File: config.mk
export PLATFORM = ihp-sg13g2
export DESIGN_NAME = sync_frame_deserializer_flat
export DESIGN_NICKNAME = d
export VERILOG_FILES = /design/src/rtl/sync_frame_deserializer_if.sv /design/src/rtl/sync_frame_deserializer.sv /design/src/flat_wrapper.sv
export SDC_FILE = /design/constraint.sdc
export NUM_CORES = 1
export LEC_CHECK = 0
export BUFFER_PORTS_ARGS = -buffer_cell sg13g2_buf_2
export CAP_MARGIN = 15
export CORE_ASPECT_RATIO = 0.8
export CORE_UTILIZATION = 58
export DETAILED_ROUTE_END_ITERATION = 8
export PLACE_DENSITY = 0.87
export SLEW_MARGIN = 25
export SYNTH_ARGS = -nofsm -noshare
export SYNTH_HDL_FRONTEND = slang
export SYNTH_SLANG_ARGS = --single-unit
File: constraint.sdc
create_clock -name clk -period 2.15 [get_ports clk]
set_input_delay 0.215 -clock clk [delete_from_list [all_inputs] [get_ports clk]]
set_output_delay 0.215 -clock clk [all_outputs]
set_load 0.01 [all_outputs]
File: src/rtl/sync_frame_deserializer_if.sv
// Parallel output channel of the frame deserializer: payload word with valid/ready.
// Master drives data_out/data_valid, slave returns data_ready.
// Transfer occurs on a rising edge where data_valid and data_ready are both high.
`timescale 1ns/1ps
interface sync_frame_deserializer_if #(
    parameter int PAYLOAD_BITS = 8
);
    logic [PAYLOAD_BITS-1:0] data_out;
    logic                    data_valid;
    logic                    data_ready;

    modport master (
        output data_out,
        output data_valid,
        input  data_ready
    );

    modport slave (
        input  data_out,
        input  data_valid,
        output data_ready
    );
endinterface

File: src/rtl/sync_frame_deserializer.sv
// Captures a fixed-length payload from rx after each sync pulse and presents it as a parallel word.
// Latency: data_valid rises on the edge that samples the last payload bit (no extra cycles).
// Backpressure: a completed frame that finds the output still full (and not accepted that edge) is dropped and counted.
`timescale 1ns/1ps
module sync_frame_deserializer #(
    parameter int PAYLOAD_BITS = 8,
    parameter bit MSB_FIRST    = 1'b1,
    parameter int CNT_W        = 8
) (
    input  logic                     clk,
    input  logic                     rstn,
    input  logic                     rx,
    input  logic                     detected,
    sync_frame_deserializer_if.master out_if,
    output logic                     busy,
    output logic [CNT_W-1:0]         frame_count,
    output logic [CNT_W-1:0]         drop_count
);

    // Counter never needs to hold PAYLOAD_BITS itself: it wraps to 0 on the last bit.
    localparam int                BC_W     = (PAYLOAD_BITS > 2) ? $clog2(PAYLOAD_BITS) : 1;
    localparam logic [BC_W-1:0]   LAST_BIT = BC_W'(PAYLOAD_BITS - 1);

    typedef enum logic {
        ST_IDLE    = 1'b0,
        ST_CAPTURE = 1'b1
    } state_t;

    state_t                  state_q, state_d;
    logic [BC_W-1:0]         bit_cnt_q, bit_cnt_d;
    logic [PAYLOAD_BITS-1:0] shift_q, shift_d;
    logic [PAYLOAD_BITS-1:0] data_q, data_d;
    logic                    valid_q, valid_d;
    logic [CNT_W-1:0]        frame_cnt_q, frame_cnt_d;
    logic [CNT_W-1:0]        drop_cnt_q, drop_cnt_d;

    logic start;
    logic sample;
    logic complete;
    logic load;
    logic drop;

    // FSM state register
    always_ff @(posedge clk or negedge rstn) begin
        if (!rstn) begin
            state_q <= ST_IDLE;
        end else begin
            state_q <= state_d;
        end
    end

    // FSM next state: sync pulse only honoured from IDLE, capture ends on the last bit
    always_comb begin
        state_d = state_q;
        case (state_q)
            ST_IDLE: begin
                if (detected) begin
                    state_d = ST_CAPTURE;
                end
            end
            ST_CAPTURE: begin
                if (bit_cnt_q == LAST_BIT) begin
                    state_d = ST_IDLE;
                end
            end
            default: state_d = ST_IDLE;
        endcase
    end

    // FSM outputs: capture strobes decoded from the current state
    always_comb begin
        start    = 1'b0;
        sample   = 1'b0;
        complete = 1'b0;
        busy     = 1'b0;
        case (state_q)
            ST_IDLE: begin
                start  = detected;
                sample = detected;
            end
            ST_CAPTURE: begin
                sample   = 1'b1;
                busy     = 1'b1;
                complete = (bit_cnt_q == LAST_BIT);
            end
            default: ;
        endcase
    end

    // Datapath next state: shift in rx, decide load vs drop on frame completion
    always_comb begin
        shift_d     = shift_q;
        bit_cnt_d   = bit_cnt_q;
        data_d      = data_q;
        valid_d     = valid_q;
        frame_cnt_d = frame_cnt_q;
        drop_cnt_d  = drop_cnt_q;
        load        = 1'b0;
        drop        = 1'b0;

        // After PAYLOAD_BITS shifts every stale bit has been pushed out, so no clear is needed
        if (sample) begin
            if (MSB_FIRST) begin
                shift_d = {shift_q[PAYLOAD_BITS-2:0], rx};
            end else begin
                shift_d = {rx, shift_q[PAYLOAD_BITS-1:1]};
            end
        end

        if (start) begin
            bit_cnt_d = BC_W'(1);
        end else if (complete) begin
            bit_cnt_d = '0;
        end else if (busy) begin
            bit_cnt_d = bit_cnt_q + BC_W'(1);
        end

        // Output slot is free if empty or being drained on this same edge
        if (complete) begin
            load = !valid_q || out_if.data_ready;
            drop = !load;
        end

        if (load) begin
            data_d  = shift_d;
            valid_d = 1'b1;
        end else if (valid_q && out_if.data_ready) begin
            valid_d = 1'b0;
        end

        if (load && !(&frame_cnt_q)) begin
            frame_cnt_d = frame_cnt_q + CNT_W'(1);
        end
        if (drop && !(&drop_cnt_q)) begin
            drop_cnt_d = drop_cnt_q + CNT_W'(1);
        end
    end

    // Datapath registers
    always_ff @(posedge clk or negedge rstn) begin
        if (!rstn) begin
            shift_q     <= '0;
            bit_cnt_q   <= '0;
            data_q      <= '0;
            valid_q     <= 1'b0;
            frame_cnt_q <= '0;
            drop_cnt_q  <= '0;
        end else begin
            shift_q     <= shift_d;
            bit_cnt_q   <= bit_cnt_d;
            data_q      <= data_d;
            valid_q     <= valid_d;
            frame_cnt_q <= frame_cnt_d;
            drop_cnt_q  <= drop_cnt_d;
        end
    end

    assign out_if.data_out   = data_q;
    assign out_if.data_valid = valid_q;
    assign frame_count       = frame_cnt_q;
    assign drop_count        = drop_cnt_q;

endmodule

File: src/flat_wrapper.sv
// flat-port wrapper written by rule: the top's interface ports become plain ports
module sync_frame_deserializer_flat 
#(
    parameter int PAYLOAD_BITS = 8,
    parameter bit MSB_FIRST    = 1'b1,
    parameter int CNT_W        = 8
)
  (clk, rstn, rx, detected, busy, frame_count, drop_count, out_if_data_out, out_if_data_valid, out_if_data_ready);
  sync_frame_deserializer_if #(.PAYLOAD_BITS(PAYLOAD_BITS)) out_if_i ();
  input  logic clk;
  input  logic rstn;
  input  logic rx;
  input  logic detected;
  output logic busy;
  output logic [CNT_W-1:0] frame_count;
  output logic [CNT_W-1:0] drop_count;
  output wire logic [$bits(out_if_i.data_out)-1:0] out_if_data_out;
  output wire logic [$bits(out_if_i.data_valid)-1:0] out_if_data_valid;
  input wire logic [$bits(out_if_i.data_ready)-1:0] out_if_data_ready;
  assign out_if_data_out = out_if_i.data_out;
  assign out_if_data_valid = out_if_i.data_valid;
  assign out_if_i.data_ready = out_if_data_ready;
  sync_frame_deserializer #(.PAYLOAD_BITS(PAYLOAD_BITS), .MSB_FIRST(MSB_FIRST), .CNT_W(CNT_W)) u_core (.clk(clk), .rstn(rstn), .rx(rx), .detected(detected), .out_if(out_if_i), .busy(busy), .frame_count(frame_count), .drop_count(drop_count));
endmodule
; After elaboration in Yosys (flattened, before gate mapping)
; Index checks and enable logic that the tools add are counted.
[totals]
out_inout_bits = 26
regBits = 37
inputBits = 5
elab_cells = 39
[classes]
eq_ne = 1
n_reduce_logical = 12
bitwise = 1
add_sub_neg = 3
n_mux = 15
[ops]
columns = op, n
row1 = adder 8 x 1 -> 8 bit (second input constant), 2
row2 = AND reduction 8 bit, 2
row3 = 2-to-1 mux 1 bit, 9
row4 = 2-to-1 mux 3 bit, 3
row5 = 2-to-1 mux 8 bit, 1
row6 = logical NOT 1 bit, 4
row7 = one-hot mux 1 bit (2 select lines), 2
row8 = adder 3 x 1 -> 3 bit (second input constant), 1
row9 = == test 3 bit (second input constant), 1
row10 = logical AND 1 bit, 3
row11 = nonzero test 3 bit, 1
row12 = nonzero test 2 bit, 1
row13 = logical OR 1 bit, 1
row14 = NOT 1 bit, 1

; Depth between registers and ports, before layout
; Gate-level depths: netlist of run 1.
[logic_depth]
ltp_word = 5
depth_mapped = 5
mapped_depth_nobuf = 4

; Worst setup path after synthesis of run 1
; Ideal clock, no wire load.
[synth_path]
kind = flip-flop to flip-flop
startpoint = register u_core.state_q
endpoint = register u_core.drop_cnt_q[6], in the netlist u_core.drop_count[6]
setup_time_ns = 0.122
path_stages_with_launch = 5
n_path_buf = 0
t_arrival_ns = 0.995
setup_slack_ns = 1.033
cell_sequence = dfrbpq_1 -> nand4_1 -> nor3_2 -> and3_1 -> mux2_1
[synth_between]
elab_chain_cells = 3
[synth_rtl]
columns = element, line
row1 = start: declaration, sync_frame_deserializer.sv:29  ; state_t state_q, state_d;
row2 = start signal: assignment, sync_frame_deserializer.sv:48  ; state_q <= state_d;
row3 = 2-to-1 mux 1 bit, sync_frame_deserializer.sv:76  ; case (state_q)
row4 = 2-to-1 mux 1 bit, sync_frame_deserializer.sv:119  ; if (complete) begin
row5 = logical AND 1 bit, sync_frame_deserializer.sv:134  ; if (drop && !(&drop_cnt_q)) begin
row6 = end signal: assignment, sync_frame_deserializer.sv:154  ; drop_cnt_q <= drop_cnt_d;
row7 = end: declaration, sync_frame_deserializer.sv:35  ; logic [CNT_W-1:0] drop_cnt_q, drop_cnt_d;
; No other way between the ends.
; A chain may end at the register's enable or synchronous reset.

; Worst setup path after layout of run 1
[layout_path]
startpoint = register u_core.bit_cnt_q[0]
endpoint = register u_core.data_q[4], in the netlist u_core.out_if.data_out[4]
[layout_between]
elab_chain_cells = 3
[layout_rtl]
columns = element, line
row1 = start: declaration, sync_frame_deserializer.sv:30  ; logic [BC_W-1:0] bit_cnt_q, bit_cnt_d;
row2 = start signal: assignment, sync_frame_deserializer.sv:150  ; bit_cnt_q <= bit_cnt_d;
row3 = == test 3 bit, sync_frame_deserializer.sv:84  ; complete = (bit_cnt_q == LAST_BIT);
row4 = 2-to-1 mux 1 bit, sync_frame_deserializer.sv:76
row5 = 2-to-1 mux 1 bit, sync_frame_deserializer.sv:119
row6 = end signal: assignment, sync_frame_deserializer.sv:151  ; data_q <= data_d;
row7 = end: declaration, sync_frame_deserializer.sv:32  ; logic [PAYLOAD_BITS-1:0] data_q, data_d;
; No other way between the ends.

==> impl_metrics.yaml, run 1 <==
run_status:
  status: "finished clean"
sta:
  layout_worst_path_cycle_share: 0.625
  hold_violations: 0
  drv_fanout: 0
  report.final.slew_viol_count: 0
  fmax_mhz: 745
  fin_ws_ns: 0.807
  tightest_slew_ns: 0.316
  finalSetupTns_ns: 0
  rsz0062_at_grt: "false"
  clock_skew_ns: 0.00674
  setup_violations: 0
  finalCriticalPeriod_ns: 1.34
  max-slew-margin-rel: 0.874
  fin_hold_ws_ns: 0.211
critical_path:
  slowest_delay_ns: 0.32
  crit_type: "flip-flop to flip-flop"
  start_kind: "flip-flop"
  required_ns: 2.25
  cpMaxStageDelayCell: "nand4_1"
  cp_num_buf_inv: 1
  crit_fanout: 8
  critPathArrivalTime_ns: 1.44
  critical_path.top_delay_family: "simple AND/OR/NAND/NOR gates"
  worstPathCellList: "nand4_1 -> nor2_2 -> buf_1 -> mux2_1"
  crit_path_end_kind: "flip-flop"
finish:
  final_util: 0.699
  drive_gt1_frac: 0.254
  syn_to_final_growth_pct: 15.3
  diodes: 0
  final_nets: 173
global_routing:
  use_metal3: 0.0944
  grt_pass1_vias: 1201
  grt_pass1_wl_um: 8050
  grt_use_metal2: 0.186
  grt_max_degree: 9
  use_metal4: 0.00130
  antenna_found_initial: 0
  top_usage_layer: "Metal2"
  grt.total_usage: 0.0676
  overflow: 0
routing:
  metal3WireLength_um: 1940
  drt-pass1-iter-count: 4
  wl_metal2_um: 2810
  wl_um: 4930
  route.antenna.remaining_nets: 0
  post_drt_wl_per_cell_um: 29.2
  drt-initial-drc-count: 94
  vias: 1096
  vias_per_cell: 6.49
  drc: 0
  wl_metal4_um: 179
power_and_ir_drop:
  p_leak_nw: 110
  totalPowerFinal_w: 0.00212
  p_int_w: 0.00165
  ir_drop_v: 0.00306
  clockPowerShare: 0.146
  swShare: 0.223
  pwr-share-seq: 0.651
  p_comb_frac: 0.204
  switchingPower_w: 0.000472
  p_per_area_nw_per_um2: 641
synthesis:
  ys_types: 25
  synth_comb_area_leader: "multiplexers"
  synth-compound-area-share: 0.0354
  syn_nets: 127
  synth_area_um2: 2870
  synth.avg_cell_area_um2: 23.5
  synthMuxAreaShare: 0.146
  yosys.area_share.simple: 0.143
  synth_flop_cell: "dfrbpq_1"
  ys_ff_latch: 37
  ys_warn_count: 1
  synthXorXnorAreaFrac: 0.0253
  synthCells: 122
  synth_sequential_area_ratio: 0.631
clock_tree:
  cts_max_level: 3
  cts_tree: "done"
  numCtsBuffers: 9
  cts_root_buf: "buf_4"
  numClockSinks: 37
  clockBufferDepth: 2
  cts_setup_buffers: 0
  post_cts_resized: 0
  clk_latency_ns: 0.22
  clk_pin_slew_ns: 0.04
  cts_hold_buffers: 0
floorplanning:
  start_util: 0.607
  die_area_um2: 11100
  core-area_um2: 4730
  num_tap_cells: 0
  fp.dieW_um: 114
  rows: 16
  ios: 31
  die_y_um: 97.9
placed_design:
  portBuffers: 30
  gp_congestion: 0.481
  pre_cts_ws_ns: 0.826
  hpwlAfterDp_um: 3860
run:
  cap_violations: 0
hold_path:
  hp-class: "input pin to flip-flop"
[path summary, 6_finish.rpt]
check                           cells past startpoint  slack (ns)                         to                  from
worst max-delay path                                4        0.81  u_core.out_if.data_out[4]   u_core.bit_cnt_q[0]
worst min-delay path                                3        0.21        u_core.bit_cnt_q[0]              detected
worst max register to register                      4        0.81  u_core.out_if.data_out[4]   u_core.bit_cnt_q[0]
worst min register to register                      1        0.31       u_core.drop_count[1]  u_core.drop_count[1]
max in group asynchronous                           3        1.44          u_core.shift_q[1]                  rstn
min in group asynchronous                           1        0.22       u_core.drop_count[1]                  rstn
[cell type report]
| cell class | count | area [µm²] |
|---|---|---|
| repair buffers | 37 | 323 |
| fillers | 204 | 1420 |
| multi-input cells | 79 | 1010 |
| inverters | 4 | 21.8 |
| flip-flops and latches | 37 | 1810 |
| clock inverters | 3 | 16.3 |
| clock buffers | 9 | 131 |
[state kept, by name, summed over array words and instances (netlist names)]
name / flops
u_core.state_q: 1
u_core.drop_count: 8
u_core.out_if.data_out: 8
u_core.frame_count: 8
u_core.out_if.data_valid: 1
u_core.shift_q: 8
u_core.bit_cnt_q: 3
[synth_stat cells (2+ instances only)]
master | n | area share
nand4_1 | 8 | 0.030
nor3_2 | 2 | 0.011
and3_1 | 2 | 0.0088
o21ai_1 | 2 | 0.0063
a21oi_1 | 4 | 0.013
nor2_1 | 4 | 0.010
nor2b_1 | 2 | 0.0063
and4_1 | 4 | 0.020
xnor2_1 | 4 | 0.020
mux2_1 | 22 | 0.14
inv_1 | 4 | 0.0076
or2_1 | 3 | 0.0095
nand3_1 | 3 | 0.0095
dfrbpq_1 | 37 | 0.63
a21o_1 | 2 | 0.0088
nand2_1 | 7 | 0.018
nand2b_1 | 3 | 0.0095
a22oi_1 | 2 | 0.0076
[layer usage]
layer	vias to the layer above	share of wire
Metal1	563	-
Metal5	-	0
Metal3	25	0.39
Metal2	508	0.57
Metal4	0	0.036
[power by group through the flow]
| stage | logic [W] | clock network (W) | registers [W] |
|---|---|---|---|
| after detailed placement | 0.000437 | 0 | 0.00139 |
| after global routing | 0.000472 | 0.000336 | 0.00140 |
| final | 0.000432 | 0.000309 | 0.00138 |
| after CTS | 0.000439 | 0.000311 | 0.00138 |
| after floorplan | 0.000242 | 0 | 0.00138 |
| after global placement | 0.000409 | 0 | 0.00137 |
[metrics by stage]
step | instance area, µm² | cells
after floorplan | 2870 | 122
after global placement | 3160 | 157
after detailed placement | 3160 | 157
after CTS | 3310 | 169
after global routing | 3310 | 169
final | 3310 | 169
[worst register-to-register path, delay by kind of cell (launching register included)]
kind,cells,stage delay [ns]
simple gates,2,0.50
flops,1,0.25
buf+inv,1,0.25
mux,1,0.22
[cells in the final DEF (no fill, tap or decap), drive strengths merged]
master,count
a21o,2
a21oi,4
a22oi,2
and2,1
and3,2
and4,4
buf,46
dfrbpq,37
inv,7
mux2,23
nand2,7
nand2b,3
nand3,3
nand4,8
nor2,5
nor2b,2
nor3,3
o21ai,2
or2,3
xnor2,4
xor2,1
[cell families (layout without fill, tap and decap cells)]
group           count (synthesis)  count (layout)
simple gates                   41              41
flops                          37              37
mux                            23              23
compound gates                 10              10
buf+inv                         6              53
xor+xnor                        5               5
No activity file was read; power rests on OpenSTA's default activity.
==> inputs of run 2 (changes only) <==
--- a/config.mk
+++ b/config.mk
@@ -5,12 +5,13 @@
 export SDC_FILE = /design/constraint.sdc
 export NUM_CORES = 1
 export LEC_CHECK = 0
+export ABC_AREA = 1
 export BUFFER_PORTS_ARGS = -buffer_cell sg13g2_buf_2
 export CAP_MARGIN = 15
 export CORE_ASPECT_RATIO = 0.8
-export CORE_UTILIZATION = 58
+export CORE_UTILIZATION = 50
 export DETAILED_ROUTE_END_ITERATION = 8
-export PLACE_DENSITY = 0.87
+export PLACE_DENSITY = 0.79
 export SLEW_MARGIN = 25
 export SYNTH_ARGS = -nofsm -noshare
 export SYNTH_HDL_FRONTEND = slang
==> constraint.sdc (replaced) <==
create_clock -name clk -period 1.1 [get_ports clk]
set_input_delay 0.11 -clock clk [delete_from_list [all_inputs] [get_ports clk]]
set_output_delay 0.11 -clock clk [all_outputs]
set_load 0.01 [all_outputs]
==> run 2 against run 1 <==
Non-clock buffer count is 36 higher. Via count rose by 24%. Fmax rose by 28%. Clock skew shrank 0.0034 ns. Clock-buffer cell count unchanged. Die area rose by 15%. Register-to-register slack worse by 0.76 ns. Sequential power increased by 96%. Global-route usage is 0.71 points lower. Wire length grew 14%. Cell count up 45%. Largest power group unchanged. Highest routed layer unchanged.
==> impl_metrics.yaml, run 2 <==
routing:
  drt-pass1-iter-count: 4
  wl_um: 5610
  drt-initial-drc-count: 85
  post_drt_wl_per_cell_um: 22.9
  vias: 1356
  route.antenna.remaining_nets: 0
  vias_per_cell: 5.53
  drc: 0
sta:
  max-slew-margin-rel: 0.913
  fmax_mhz: 952
  finalCriticalPeriod_ns: 1.05
  tightest_slew_ns: 0.219
  finalSetupTns_ns: 0
  setup_violations: 0
  hold_violations: 0
  drv_fanout: 0
  report.final.slew_viol_count: 0
  layout_worst_path_cycle_share: 0.955
  clock_skew_ns: 0.00339
critical_path:
  required_ns: 1.20
  cp_num_buf_inv: 3
  worst_r2r_endpoint: "u_core.drop_count[1]"
  critical_path.top_delay_family: "simple AND/OR/NAND/NOR gates"
  crit_path_end_kind: "flip-flop"
  critPathArrivalTime_ns: 1.15
  crit_type: "flip-flop to flip-flop"
  slowest_delay_ns: 0.21
  cpMaxStageDelayCell: "dfrbpq_2"
  crit_fanout: 7
  start_kind: "flip-flop"
  rrSetupSlack_ns: 0.05
  r2r_cells: 8
  r2r_start: "u_core.bit_cnt_q[1]"
  worstPathCellList: "nand3_1 -> nor2_2 -> buf_2 -> nand2_2 -> inv_4 -> buf_2 -> nand3_1 -> nand2_1"
finish:
  ff_latch_area_um2: 1820
  diodes: 0
  fill_cells: 289
  final_nets: 249
  drive_gt1_frac: 0.331
  finalNonFillerCells: 245
  final_common_cell: "buf_2"
  final_cell_mix: "buf_2, buf_1, dfrbpq_1"
  multi_input_area_um2: 1120
  design_area_um2: 3830
  syn_to_final_growth_pct: 25.3
clock_tree:
  clockBufferDepth: 2
  cts_hold_buffers: 0
  numCtsBuffers: 9
  numClockSinks: 37
  clk_pin_slew_ns: 0.04
  cts_max_level: 3
  cts_root_buf: "buf_4"
  clk_latency_ns: 0.22
  cts_tree: "done"
synthesis:
  synthTopCellsByArea: "dfrbpq_1, nand2_1, mux2_2"
  ys_types: 24
  yosysTopAreaCell: "dfrbpq_1"
  synth.avg_cell_area_um2: 18.8
  synth_top_area_frac: 0.593
  ys_ff_latch: 37
  synth_common_cells: "dfrbpq_1, nand2_1, inv_1"
  ys_warn_count: 1
  synthCells: 163
  synth_flop_cell: "dfrbpq_1"
  synth_area_um2: 3060
  yosysMostFrequentCell: "dfrbpq_1"
  syn_nets: 168
  synth_sequential_area_ratio: 0.593
hold_path:
  hold_end: "u_core.shift_q[0]"
  hp-class: "input pin to flip-flop"
  hold_depth: 3
  min_from: "rx"
power_and_ir_drop:
  p_int_w: 0.00346
  ir_drop_v: 0.00818
  p_leak_nw: 154
  pwr-share-seq: 0.589
  p_comb_frac: 0.278
  p_per_area_nw_per_um2: 1200
  totalPowerFinal_w: 0.00458
  swShare: 0.245
  clockPowerShare: 0.133
  switchingPower_w: 0.00112
run_status:
  status: "finished clean"
floorplanning:
  ios: 31
  fp.dieW_um: 122
  start_util: 0.517
  die_area_um2: 12800
  rows: 18
  num_tap_cells: 0
  core-area_um2: 5910
  die_y_um: 105
global_routing:
  grt.total_usage: 0.0605
  overflow: 0
  grt_pass1_wl_um: 8420
  grt_max_degree: 9
  grt_pass1_vias: 1332
  antenna_found_initial: 0
placed_design:
  portBuffers: 30
  post_dp_cell_area_um2: 3450
  gp_congestion: 0.479
  dpl.cell_count: 209
  hpwlAfterDp_um: 3980
run:
  cap_violations: 0
-- run 2: per-stage QoR --
step / worst slack [ns] / hold WS (ns) / utilization
final: 0.0493 / 0.0988 / 0.648
after global routing: -0.0395 / 0.0849 / 0.648
after CTS: 0.0141 / 0.0851 / 0.624
after detailed placement: -0.0328 / 0.294 / 0.584
after global placement: 0.0467 / 0.285 / 0.584
after floorplan: 0.162 / 0.207 / -
-- run 2: timing repair --
| action | 4_1_cts | 5_1_grt |
|---|---|---|
| setup buffers | 12 | 14 |
| cloned | 0 | 0 |
| pin swaps | 2 | 11 |
| endpoints found under the setup margin | 1 | 24 |
| resized for setup | 1 | 17 |
-- run 2: worst max-delay path by stage --
| stage | startpoint | end | cells after the start | slack [ns] |
|---|---|---|---|---|
| after floorplan | u_core.drop_count[0] | u_core.drop_count[0] | 7 | 0.16 |
| after global placement | u_core.frame_count[0] | u_core.frame_count[7] | 6 | 0.05 |
| after detailed placement | u_core.bit_cnt_q[0] | u_core.drop_count[2] | 8 | -0.03 |
| after CTS | u_core.bit_cnt_q[1] | u_core.out_if.data_out[2] | 5 | 0.01 |
| after global routing | u_core.bit_cnt_q[1] | u_core.drop_count[1] | 8 | -0.04 |
| final | u_core.bit_cnt_q[1] | u_core.drop_count[1] | 8 | 0.05 |
-- run 2: power by group through the flow --
| stage | clock network [W] | registers, W | logic [W] |
|---|---|---|---|
| 2_1_floorplan | 0 | 0.00273 | 0.000654 |
| 3_3_place_gp | 0 | 0.00267 | 0.00111 |
| 3_5_place_dp | 0 | 0.00270 | 0.00116 |
| 4_1_cts | 0.000619 | 0.00268 | 0.00121 |
| 5_1_grt | 0.000677 | 0.00273 | 0.00141 |
| 6_report | 0.000609 | 0.00270 | 0.00128 |
-- run 2: layout make-up --
cell class                      count  area share
Clock inverter                      3     0.00426
Timing Repair Buffer               73       0.162
Multi-Input combinational cell    105       0.293
Sequential cell                    37       0.476
Clock buffer                        9      0.0341
Inverter                           18      0.0308
-- run 2: kinds of logic (layout without fill, tap and decap cells) --
family / count (synthesis) / after routing / synth area share
AND/OR/NAND/NOR: 66 / 66 / 0.180
flip-flops: 37 / 37 / 0.593
buffers and inverters: 21 / 103 / 0.0510
AO/OA/AOI/OAI: 18 / 18 / 0.0546
multiplexers: 14 / 14 / 0.0878
XOR/XNOR: 7 / 7 / 0.0332
-- run 2: metal layers --
layer | track usage | share of wire | wire [µm]
Metal2 | 0.162 | 0.57 | 3220
Metal3 | 0.0890 | 0.40 | 2240
Metal4 | 0.00305 | 0.027 | 149
Metal5 | 0 | 0 | 0
-- run 2: worst register-to-register path: stages, from the launching register on --
cell      delay (ns)
dfrbpq_2        0.21
nand3_1         0.12
nor2_2          0.11
buf_2           0.11
nand2_2         0.09
inv_4           0.06
buf_2           0.08
nand3_1         0.09
nand2_1         0.06
